### src/rtl/envelope_generator.sv
// ADSR envelope generator stepped once per lrclk rising edge in the bclk domain.
// Output is a non-negative signed envelope in 0..2^(BITSIZE-1)-1.
module envelope_generator #(
    parameter int BITSIZE = 16
) (
    input  logic               bclk,
    input  logic               rst_n,
    input  logic               lrclk,
    input  logic               gate,
    input  logic [BITSIZE-1:0] attack_rate,
    input  logic [BITSIZE-1:0] decay_rate,
    input  logic [BITSIZE-1:0] sustain_level,
    input  logic [BITSIZE-1:0] release_rate,
    output logic [BITSIZE-1:0] out,
    output logic [2:0]         state,
    output logic               active,
    output logic               done
);

    typedef enum logic [2:0] {
        IDLE    = 3'd0,
        ATTACK  = 3'd1,
        DECAY   = 3'd2,
        SUSTAIN = 3'd3,
        RELEASE = 3'd4
    } state_e;

    localparam logic [BITSIZE-2:0] MAX    = '1;
    localparam logic [BITSIZE:0]   ZERO_X = '0;

    state_e             state_q, state_d;
    logic [BITSIZE-2:0] level_q, level_d;
    logic               lrclk_q;
    logic               done_q, done_d;
    logic               active_q, active_d;

    logic               tick;
    logic [BITSIZE-2:0] sus_lvl;
    logic [BITSIZE:0]   att_sum, dec_diff, rel_diff;

    assign tick    = lrclk & ~lrclk_q;
    // Negative sustain clamps to 0; the positive range already fits below MAX.
    assign sus_lvl = sustain_level[BITSIZE-1] ? '0 : sustain_level[BITSIZE-2:0];

    // One extra bit beyond BITSIZE keeps the sign of an underflowing subtraction.
    assign att_sum  = {2'b00, level_q} + {1'b0, attack_rate};
    assign dec_diff = {2'b00, level_q} - {1'b0, decay_rate};
    assign rel_diff = {2'b00, level_q} - {1'b0, release_rate};

    always_comb begin
        state_d = state_q;
        level_d = level_q;
        done_d  = 1'b0;
        if (tick) begin
            case (state_q)
                IDLE: begin
                    if (gate) state_d = ATTACK;
                end
                ATTACK: begin
                    if (!gate) begin
                        state_d = RELEASE;
                    end else if (att_sum >= {2'b00, MAX}) begin
                        level_d = MAX;
                        state_d = DECAY;
                    end else begin
                        level_d = att_sum[BITSIZE-2:0];
                    end
                end
                DECAY: begin
                    if (!gate) begin
                        state_d = RELEASE;
                    end else if ($signed(dec_diff) <= $signed({2'b00, sus_lvl})) begin
                        level_d = sus_lvl;
                        state_d = SUSTAIN;
                    end else begin
                        level_d = dec_diff[BITSIZE-2:0];
                    end
                end
                SUSTAIN: begin
                    if (!gate) state_d = RELEASE;
                    else       level_d = sus_lvl;
                end
                RELEASE: begin
                    if (gate) begin
                        state_d = ATTACK;
                    end else if ($signed(rel_diff) <= $signed(ZERO_X)) begin
                        level_d = '0;
                        state_d = IDLE;
                        done_d  = 1'b1;
                    end else begin
                        level_d = rel_diff[BITSIZE-2:0];
                    end
                end
                default: begin
                    state_d = IDLE;
                    level_d = '0;
                end
            endcase
        end
        active_d = (state_d != IDLE);
    end

    always_ff @(posedge bclk or negedge rst_n) begin
        if (!rst_n) begin
            state_q  <= IDLE;
            level_q  <= '0;
            lrclk_q  <= 1'b0;
            done_q   <= 1'b0;
            active_q <= 1'b0;
        end else begin
            state_q  <= state_d;
            level_q  <= level_d;
            lrclk_q  <= lrclk;
            done_q   <= done_d;
            active_q <= active_d;
        end
    end

    assign out    = {1'b0, level_q};
    assign state  = state_q;
    assign active = active_q;
    assign done   = done_q;

endmodule

### config.mk
export PLATFORM = asap7
export DESIGN_NAME = envelope_generator
export DESIGN_NICKNAME = d
export VERILOG_FILES = /design/src/rtl/envelope_generator.sv
export SDC_FILE = /design/constraint.sdc
export NUM_CORES = 1
export LEC_CHECK = 0
export BUFFER_PORTS_ARGS = -buffer_cell BUFx2_ASAP7_75t_R
export CAP_MARGIN = 30
export CORE_MARGIN = 2.5
export CORE_UTILIZATION = 43
export CORNER = TC
export DETAILED_ROUTE_END_ITERATION = 10
export HOLD_SLACK_MARGIN = 6.0
export PLACE_DENSITY = 0.67
export SETUP_SLACK_MARGIN = 15.0
export SYNTH_ARGS = -nofsm -noshare
export SYNTH_HDL_FRONTEND = slang
export SYNTH_SLANG_ARGS = --single-unit
### constraint.sdc
# times in ps, capacitances in fF
create_clock -name bclk -period 720 [get_ports bclk]
set_clock_uncertainty 15 [all_clocks]
set_input_delay 36 -clock bclk [delete_from_list [all_inputs] [get_ports bclk]]
set_output_delay 36 -clock bclk [all_outputs]
set_load 1 [all_outputs]
==> key figures, run 1 <==
STA
  • Final hold viol count: 0
  • Slew Limit Headroom: 0.334
  • RSZ-0062 raised after global routing: true
  • TNS Setup: 0 ps
  • Worst-Margin Slew: 213 ps
  • Fin crit share: 0.972
  • Slew Limit Fails: 0
  • Fmax: 1430 MHz
  • Final setup fails: 0
  • Min Tclk post-route: 700 ps

Synthesis
  • Synth unique cells: 47
  • Mean Syn Cell Area: about 0.12 µm²
  • Post-synthesis register bit count: 21
  • Fraction of registers with async set/reset: 1.00
  • Syn Std Cell Area: 79.7 µm²
  • Synth Flop Type: DFFASRHQNx1
  • Yosys warns: 1
  • Cell count after synthesis: 665
  • Register area share after synthesis: 0.0999

Floorplanning
  • Initial Util: 0.444
  • Die H: 18.6 µm
  • Placeable Area: 179 µm²
  • Placement Rows: 49
  • Die Footprint: 346 µm²
  • Die W: 18.6 µm
  • IO Count: 89

Critical path
  • Critical path's slowest cell: OR5x2
  • CP delay by family, top: simple AND/OR/NAND/NOR gates
  • CP Class: reg -> reg
  • Critical path startpoint category: register
  • CP Data Required Time: 760 ps
  • R2R setup slack: 20 ps
  • CP bufs+invs: 2
  • Critical Path Max Stage Delay: 65 ps
  • Crit-path max FO: 8
  • Crit. End Element: register
  • Crit-path cells: AND2x2, FAx1, INVx1, MAJx2, OAI21x1, NAND3x1, OA21x2, AOI211x1, NOR2x1, MAJx2, MAJx2, INVx2, FAx1, NAND2x1, OR5x1, OR5x1, OR5x1, OR5x2, AO22x2, AO221x1, AO211x2
  • Critical path arrival: 739 ps

Clock network
  • Sink Count: 21
  • H-tree levels: 1
  • Latest clock arrival within the worst-skew pair: around 55 ps
  • Clock-pin slew on the worst setup and hold paths: between 20 and 30 ps
  • Root Driver: BUFx4
  • Total CTS buffers: 3
  • CTS Buffer Depth: 2
  • CTS tree: done

Route
  • Post-route M2 wirelength: 808 µm
  • M3 wire length: 1.09 mm
  • DRC violations left: 0
  • Via-per-instance ratio: 8.31
  • WL M4: around 270 µm
  • Drt initial violations: 192
  • 1st-pass router iterations: 4
  • Antenna-violating nets left: 0
  • Routed WL: 2.26 mm
  • DR vias: between 7000 and 8000
  • Routed length per instance: about 2.6 µm

Layout
  • Syn-to-layout area delta: 13.0%
  • Ratio of cells with drive above 1 in the final layout: 0.502
  • Number of inserted diodes: 0
  • Non-filler cells, final: around 870
  • Fillers: around 1000
  • Nets: 848

Placed design
  • Dpl cells: 853
  • Input/output buffers: 87
  • GP Congestion: 0.595
  • Detailed Place HPWL: roughly 1.9 mm

Pwr
  • Switching power: approximately 450 µW
  • Share of power burned in registers: 0.085
  • Pwr/cell area: between 10000 and 15000 nW/µm²
  • Leak: 0.0643 µW
  • Comb power frac: 0.887
  • Cell-internal power: 493 µW
  • Sw frac: 0.476
  • Final Total Pwr: 942 µW
  • Max IR drop VDD: about 0.0024 V
  • Clock Power Share: 0.028

Global routing
  • GRT Resource Usage Total: 0.0753
  • First-pass GRT wire length: 3.40 mm
  • Vias in the first global route: 6478
  • Largest net degree at the start of global routing: 32
  • Remaining global-route overflow: 0

Run
  • Max_cap viols: 0

Status
  • Status: finished, final reports clean

Hold path
  • Worst min path class: in -> async
[worst min-delay path: cells and delay by family]
kind,cells,cell delay (ps)
buffers and inverters,3,80
[cell families (layout without fill, tap and decap cells)]
| group | after synthesis | in the layout | share of synthesized area |
|---|---|---|---|
| fa+ha+maj | 29 | 29 | 0.0532 |
| compound gates | 222 | 222 | 0.349 |
| xor+xnor | 81 | 81 | 0.163 |
| simple gates | 222 | 222 | 0.266 |
| flops | 21 | 21 | 0.0999 |
| buf+inv | 88 | 176 | 0.0675 |
| other cells | 2 | 22 | 0.00110 |
[area by class of cell]
cell class                 instances  area (µm²)  share of cell area
sequential                        21        7.96              0.0884
clock buffer                       4       0.510             0.00567
tap                               98        2.86              0.0318
multi-input combinational        554        66.3               0.736
timing repair buffer             120        9.14               0.102
inverter                          52        2.29              0.0254
tie                               22       0.962              0.0107
[sequential cells by signal, summed over array words and instances (netlist names)]
signal / cells
state: 3
active: 1
done: 1
lrclk_q: 1
level_q: 15
[synth_stat cells (all sizes together) (2+ instances only)]
| cell | instances | share of area |
|---|---|---|
| NAND2 | 33 | 0.036 |
| FA | 6 | 0.015 |
| OAI21 | 12 | 0.018 |
| AO31 | 3 | 0.0088 |
| OR3 | 22 | 0.025 |
| NOR2 | 11 | 0.012 |
| OA211 | 15 | 0.022 |
| OR5 | 9 | 0.013 |
| OR2 | 18 | 0.021 |
| AOI211 | 7 | 0.015 |
| OA22 | 9 | 0.016 |
| AND5 | 20 | 0.029 |
| OA222 | 3 | 0.0066 |
| AND2 | 45 | 0.050 |
| BUF | 36 | 0.039 |
| AOI221 | 3 | 0.0077 |
| OA21 | 44 | 0.056 |
| DFFASRHQN | 21 | 0.10 |
| AO221 | 23 | 0.042 |
| MAJ | 23 | 0.038 |
| AOI21 | 11 | 0.016 |
| AO22 | 12 | 0.020 |
| XNOR2 | 54 | 0.11 |
| OR4 | 8 | 0.010 |
| NOR3 | 4 | 0.0081 |
| AND3 | 40 | 0.044 |
| AND4 | 10 | 0.013 |
| AO21 | 56 | 0.062 |
| AO211 | 9 | 0.026 |
| AO32 | 5 | 0.0073 |
| AOI22 | 2 | 0.0037 |
| XOR2 | 27 | 0.054 |
| INV | 52 | 0.029 |
| OA31 | 6 | 0.016 |
| NAND3 | 2 | 0.0040 |
[cells in the final DEF (no fill, tap or decap), types with 17 or more instances in the layout]
cell type / count
OA21x2: 44
OR3x1: 18
TIEHIx1: 21
AND2x2: 44
AO221x1: 23
BUFx2: 93
AO21x1: 54
INVx1: 51
MAJx2: 23
DFFASRHQNx1: 21
AND3x1: 40
OR2x2: 17
BUFx3: 27
AND5x1: 20
XNOR2x2: 52
XOR2x2: 27
NAND2x1: 33
[power groups by stage]
stage | clock [µW] | combinational, µW | sequential [µW]
floorplan | 0 | 716 | 73.3
global placement | 0 | 806 | 81.2
detailed placement | 0 | 815 | 81.2
CTS | 26.3 | 825 | 80.1
global route | 27.8 | 865 | 81.9
finish | 26.1 | 836 | 80.3
[per-layer routing]
layer / GRT usage / part of all wire / vias to the layer above
M5: 0.0199 / 0.044 / 0
M3: 0.154 / 0.48 / 547
M1: - / - / 2655
M2: 0.164 / 0.36 / 3973
M6: 0 / 0 / 0
M7: 0 / 0 / -
M4: 0.0272 / 0.12 / 67
[timing repair]
action                                  in CTS  in global routing
hold buffers                                 6                  0
gates resized for setup                      1                  0
endpoints found under the setup margin       6                  9
setup buffers                                5                  3
cloned                                       0                  0
pin swaps                                    8                  7
hold endpoints to repair                    24                  0
[path summary, 6_finish.rpt]
path,startpoint,endpoint,cells after the start
min,rst_n,active$_DFF_PN0_,3
min reg2reg,lrclk_q$_DFF_PN0_,state[2]$_DFF_PN0_,2
min in group bclk,release_rate[15],done$_DFF_PN0_,4
max in group asynchronous,rst_n,level_q[9]$_DFFE_PN0P_,3
max,level_q[0]$_DFFE_PN0P_,active$_DFF_PN0_,21
max reg2reg,level_q[0]$_DFFE_PN0P_,active$_DFF_PN0_,21
[metrics by stage]
step / utilization / instance area [µm²] / setup slack, ps / hold WS (ps)
after floorplan: - / 80.6 / 8.29 / -0.163
after global placement: 0.493 / 88.3 / 19.3 / 31.3
after detailed placement: 0.493 / 88.3 / 7.67 / 31.4
after CTS: 0.500 / 89.7 / 17.6 / 8.18
after global routing: 0.502 / 90.0 / 2.32 / 9.39
final: 0.502 / 90.0 / 20.4 / 8.17
(Power assumes the default switching activity.)
==> run 2: changes to the inputs <==
Settings changed: CORE_MARGIN 2.5 to 1, PLACE_DENSITY 0.67 to 0.69.
==> run 2 against run 1 <==
  * Sequential share of layout area about the same
  * Wire length fell by 7.0%
  * Critical path depth grew 1
  * Cell count fell by 0.23%
  * Count of clock-buffer cells in the layout unchanged
  * Die area shrank 30%
  * Utilization decreased by 1.1 points
  * First-iteration DRC count decreased by 7.8%
  * Clock power increased by 3%
  * Flip-flop and latch count unchanged
==> key figures, run 2 (synthesis results as in run 1) <==
Hold path
  • Worst hold path endpoint: done$_DFF_PN0_
  • Hold Crit Depth: 4
  • Worst min path class: in -> reg
  • Hold_sp: release_rate[15]

STA
  • Fmax: about 1400 MHz
  • Fin crit share: 0.998
  • Slew Limit Headroom: 0.340
  • Final critical-path setup slack: 1.63 ps
  • Final hold viol count: 0
  • Final setup fails: 0
  • Slew Limit Fails: 0
  • RSZ-0062 raised after global routing: true
  • TNS Setup: 0 ps
  • Min Tclk post-route: 718 ps
  • Worst-Margin Slew: about 210 ps

Pwr
  • Sw frac: 0.477
  • Comb power frac: 0.882
  • Leak: about 0.064 µW
  • Switching power: 447 µW
  • Pwr/cell area: 10400 nW/µm²
  • Final Total Pwr: 936 µW
  • Cell-internal power: ~490 µW
  • Share of power burned in registers: 0.089
  • Clock Power Share: 0.029
  • Max IR drop VDD: about 0.0024 V

Global routing
  • Remaining global-route overflow: 0
  • First-pass GRT wire length: approximately 3.3 mm
  • Largest net degree at the start of global routing: 32
  • GRT Resource Usage Total: 0.101
  • Vias in the first global route: 6574

Layout
  • Syn-to-layout area delta: 12.7%
  • Commonest non-fill, non-tap cell in the layout: BUFx2
  • Most flops, register: level_q
  • Most frequent cells in the layout: 93 x BUFx2, 54 x AO21x1, 52 x XNOR2x2, 51 x INVx1, 44 x OA21x2
  • Number of inserted diodes: 0
  • Nets: around 840
  • Max FFs per register: 15
  • Ratio of cells with drive above 1 in the final layout: 0.499

Clock network
  • Latest clock arrival within the worst-skew pair: 56 ps
  • Total CTS buffers: 3
  • H-tree levels: 1
  • Sink Count: 21
  • CTS tree: done
  • Root Driver: BUFx4
  • Clock-pin slew on the worst setup and hold paths: 28 ps
  • CTS Buffer Depth: 2

Floorplanning
  • IO Count: 89
  • Die W: 15.6 µm
  • Placeable Area: approximately 180 µm²
  • Placement Rows: 50
  • Initial Util: 0.435
  • Die H: 15.6 µm
  • Die Footprint: 244 µm²

Critical path
  • R2R setup slack: 2 ps
  • Critical path arrival: between 700 and 800 ps
  • Worst Setup SP: level_q[0]$_DFFE_PN0P_
  • End of the worst register-to-register path: active$_DFF_PN0_
  • Crit-path max FO: 8
  • Crit. End Element: register
  • Reg2reg start: level_q[0]$_DFFE_PN0P_
  • CP Data Required Time: 759 ps
  • CP Class: reg -> reg
  • Worst reg-to-reg path cell count: 22
  • Critical path startpoint category: register

Run
  • Max_cap viols: 0

Route
  • Routed length per instance: 2.42 µm
  • WL M4: 193 µm
  • Post-route M2 wirelength: 761 µm
  • Antenna-violating nets left: 0
  • DR vias: a little over 7000
  • DRC violations left: 0
  • Routed WL: 2.11 mm
  • M3 wire length: 1.09 mm
  • Via-per-instance ratio: just over 8
  • 1st-pass router iterations: 4
  • Drt initial violations: 177

Placed design
  • Input/output buffers: 87
  • Dpl ws: -4.29 ps
  • GP Congestion: 0.582
  • Detailed Place HPWL: about 1.7 mm

Status
  • Status: finished, final reports clean
-- run 2: worst max-delay path by stage --
stage	end	slack, ps
after floorplan	active$_DFF_PN0_	8
after global placement	active$_DFF_PN0_	11
after detailed placement	active$_DFF_PN0_	-4
after CTS	active$_DFF_PN0_	2
after global routing	active$_DFF_PN0_	-10
final	active$_DFF_PN0_	2
-- run 2: layout make-up --
class | count | area, µm²
Multi-Input combinational cell | 554 | 66.3
Inverter | 52 | 2.29
Clock buffer | 4 | 0.510
Sequential cell | 21 | 7.96
Tie cell | 22 | 0.962
Fill cell | 1003 | 93.2
Tap cell | 100 | 2.92
Timing Repair Buffer | 116 | 8.79
-- run 2: routing by layer --
metal,up-vias,share of wire,global-route usage
M1,2648,-,-
M2,3963,0.36,0.225
M3,524,0.52,0.222
M4,66,0.092,0.0198
M5,0,0.031,0.0194
M6,0,0,0
M7,-,0,0
-- run 2: power groups by stage --
| stage | combinational, µW | sequential [µW] | clock [µW] |
|---|---|---|---|
| after floorplan | 716 | 73.3 | 0 |
| after global placement | 796 | 83.6 | 0 |
| after detailed placement | 805 | 83.6 | 0 |
| after CTS | 815 | 82.8 | 26.2 |
| after global routing | 855 | 84.4 | 27.4 |
| final | 826 | 83.2 | 26.8 |
-- run 2: timing repair --
action | 4_1_cts | 5_1_grt
pin swaps | 5 | 2
hold buffers | 6 | 0
setup buffers | 4 | 4
resized for setup | 2 | 0
hold endpoints to repair | 23 | 0
setup endpoints to repair | 8 | 10
-- run 2: critical path: stages (launching register included) --
cell	delay, ps
DFFASRHQNx1	67
AND2x2	28
FAx1	26
INVx1	18
MAJx2	34
OAI21x1	18
NAND3x1	16
OA21x2	29
AOI211x1	23
NOR2x1	16
MAJx2	29
MAJx2	31
INVx2	10
FAx1	45
BUFx3	26
NAND2x1	9
OR5x1	39
OR5x1	38
OR5x1	39
OR5x2	66
AO22x2	38
AO221x1	30
AO211x2	24
-- run 2: per-stage QoR --
stage          utilization  area, µm²  cells  hold WS [ps]
3_5_place_dp         0.481       88.0    851          31.2
5_1_grt              0.491       89.8    869          6.98
3_3_place_gp         0.481       88.0    851          30.9
6_report             0.491       89.8    869          8.62
2_1_floorplan            -       80.6    685        -0.163
4_1_cts              0.489       89.4    865          8.39
==> run 3: changes to the inputs <==
Settings changed: CAP_MARGIN 30 to default, CORE_UTILIZATION 43 to 52, PLACE_DENSITY 0.69 to 0.8, TNS_END_PERCENT from default to 10.
==> run 3 against run 2 <==
  * Power down 1.1%
  * Global-route usage up 1.5 points
  * Sequential share of layout area up 0.10 points
  * Combinational power down 1%
  * Fmax about the same
  * Count of clock-buffer cells in the layout unchanged
  * Via count up 0.12%
  * Non-clock buffer count down 8
  * Setup slack worse by 0.70 ps
  * Sequential power up 0.8%
  * Largest cell class unchanged
  * Critical path depth unchanged
  * Largest power group unchanged
  * Register-to-register slack about the same
==> key figures, run 3 (synthesis results as in run 1) <==
Critical path
  • CP Class: reg -> reg
  • CP Data Required Time: between 700 and 800 ps
  • End of the worst register-to-register path: active$_DFF_PN0_
  • Critical Path Sink: active$_DFF_PN0_
  • Crit. End Element: register
  • R2R setup slack: roughly 0.93 ps
  • Critical path arrival: 759 ps
  • Worst reg-to-reg path cell count: 22
  • Reg2reg start: level_q[0]$_DFFE_PN0P_
  • Worst Setup SP: level_q[0]$_DFFE_PN0P_
  • Critical path startpoint category: register
  • Crit-path max FO: 8

Pwr
  • Leak: 0.0630 µW
  • Max IR drop VDD: 0.00225 V
  • Pwr/cell area: approximately 10000 nW/µm²

Floorplanning
  • Die Footprint: roughly 210 µm²
  • Placeable Area: around 150 µm²
  • Placement Rows: 45
  • Die W: 14.4 µm
  • Die H: 14.4 µm
  • Initial Util: 0.533
  • IO Count: 89

Global routing
  • First-pass GRT wire length: 3.19 mm
  • Largest net degree at the start of global routing: 32
  • GRT Resource Usage Total: 0.116
  • Remaining global-route overflow: 0
  • Vias in the first global route: 6608

Route
  • M3 wire length: about 1.1 mm
  • Routed WL: 2.01 mm
  • Via-per-instance ratio: 8.47
  • DRC violations left: 0
  • Routed length per instance: 2.36 µm
  • WL M4: 233 µm
  • 1st-pass router iterations: 4
  • Top sig layer: M5
  • Antenna-violating nets left: 0
  • Post-route M2 wirelength: 656 µm
  • DR vias: roughly 7000
  • Drt initial violations: around 190

Layout
  • Ratio of cells with drive above 1 in the final layout: 0.494
  • Most flops, register: level_q
  • Non-filler cells, final: 851
  • Max FFs per register: 15
  • Fillers: 809
  • Syn-to-layout area delta: 11.4%
  • Commonest non-fill, non-tap cell in the layout: BUFx2
  • Number of inserted diodes: 0
  • Nets: about 840
  • Most frequent cells in the layout: 92 x BUFx2, 54 x AO21x1, 52 x XNOR2x2, 51 x INVx1
  • Post-layout util: 0.593

Status
  • Status: finished, final reports clean

STA
  • Fmax: around 1400 MHz
  • RSZ-0062 raised after global routing: true
  • Worst-Margin Slew: 201 ps
  • Slew Limit Headroom: 0.371
  • Final setup fails: 0
  • Slew Limit Fails: 0
  • TNS Setup: 0 ps
  • Final hold viol count: 0
  • Fin crit share: 0.999
  • Min Tclk post-route: 719 ps

Placed design
  • Detailed Place HPWL: 1.66 mm
  • Input/output buffers: 87
  • Dpl cells: 840
  • GP Congestion: 0.603

Clock network
  • Clock-pin slew on the worst setup and hold paths: 28 ps
  • Root Driver: BUFx4
  • CTS Buffer Depth: 2
  • Total CTS buffers: 3
  • Latest clock arrival within the worst-skew pair: roughly 57 ps
  • CTS tree: done
  • H-tree levels: 1
  • Sink Count: 21

Run
  • Max_cap viols: 0

Hold path
  • Worst min path class: in -> reg
## run 3: repair_timing
action	in CTS	in global routing
endpoints found under the setup margin	8	10
setup buffers	2	0
hold buffers	5	0
hold endpoints to repair	22	0
pin swaps	2	8
resized for setup	1	0
## run 3: layer usage
metal	GRT usage	up-vias
M5	0.0223	0
M2	0.252	3901
M4	0.0235	75
M7	0	-
M6	0	0
M1	-	2631
M3	0.257	603
## run 3: metrics by stage
stage,cell area (µm²),hold WS (ps),worst slack (ps),total power (µW)
6_report,88.7,6.87,0.931,926
4_1_cts,88.7,7.79,11.5,917
5_1_grt,88.7,6.54,-16.5,958
3_3_place_gp,87.7,31.9,14.1,875
3_5_place_dp,87.7,32.2,5.53,885
2_1_floorplan,80.6,-0.163,8.29,789
## run 3: worst max-delay path, stage by stage, from the launching register on
cell and delay [ps]:
DFFASRHQNx1 65, AND2x2 27, FAx1 26, INVx1 18, MAJx2 35, OAI21x1 19, NAND3x1 16, OA21x2 31
AOI211x1 23, NOR2x1 15, MAJx2 28, MAJx2 31, INVx2 10, FAx1 47, BUFx3 26, NAND2x1 9
OR5x1 39, OR5x1 39, OR5x1 39, OR5x2 64, AO22x2 37, AO221x1 30, AO211x2 24
## run 3: power by group
part	switching (µW)	internal, µW
combinational	404	411
sequential	26.5	57.5
clock	13.1	13.4
## run 3: layout make-up
cell class	count	area, µm²	area share
Clock buffer	4	0.510	0.00575
Inverter	52	2.29	0.0258
Multi-Input combinational cell	554	66.3	0.747
Sequential cell	21	7.96	0.0897
Tap cell	90	2.62	0.0296
Tie cell	22	0.962	0.0108
Timing Repair Buffer	108	8.11	0.0914
## run 3: worst min-delay path by stage
stage | startpoint | endpoint | cells after the start
floorplan | rst_n | active$_DFF_PN0_ | 0
global placement | lrclk | lrclk_q$_DFF_PN0_ | 1
global route | release_rate[15] | done$_DFF_PN0_ | 4
CTS | release_rate[15] | done$_DFF_PN0_ | 4
finish | release_rate[15] | done$_DFF_PN0_ | 4
detailed placement | lrclk | lrclk_q$_DFF_PN0_ | 1
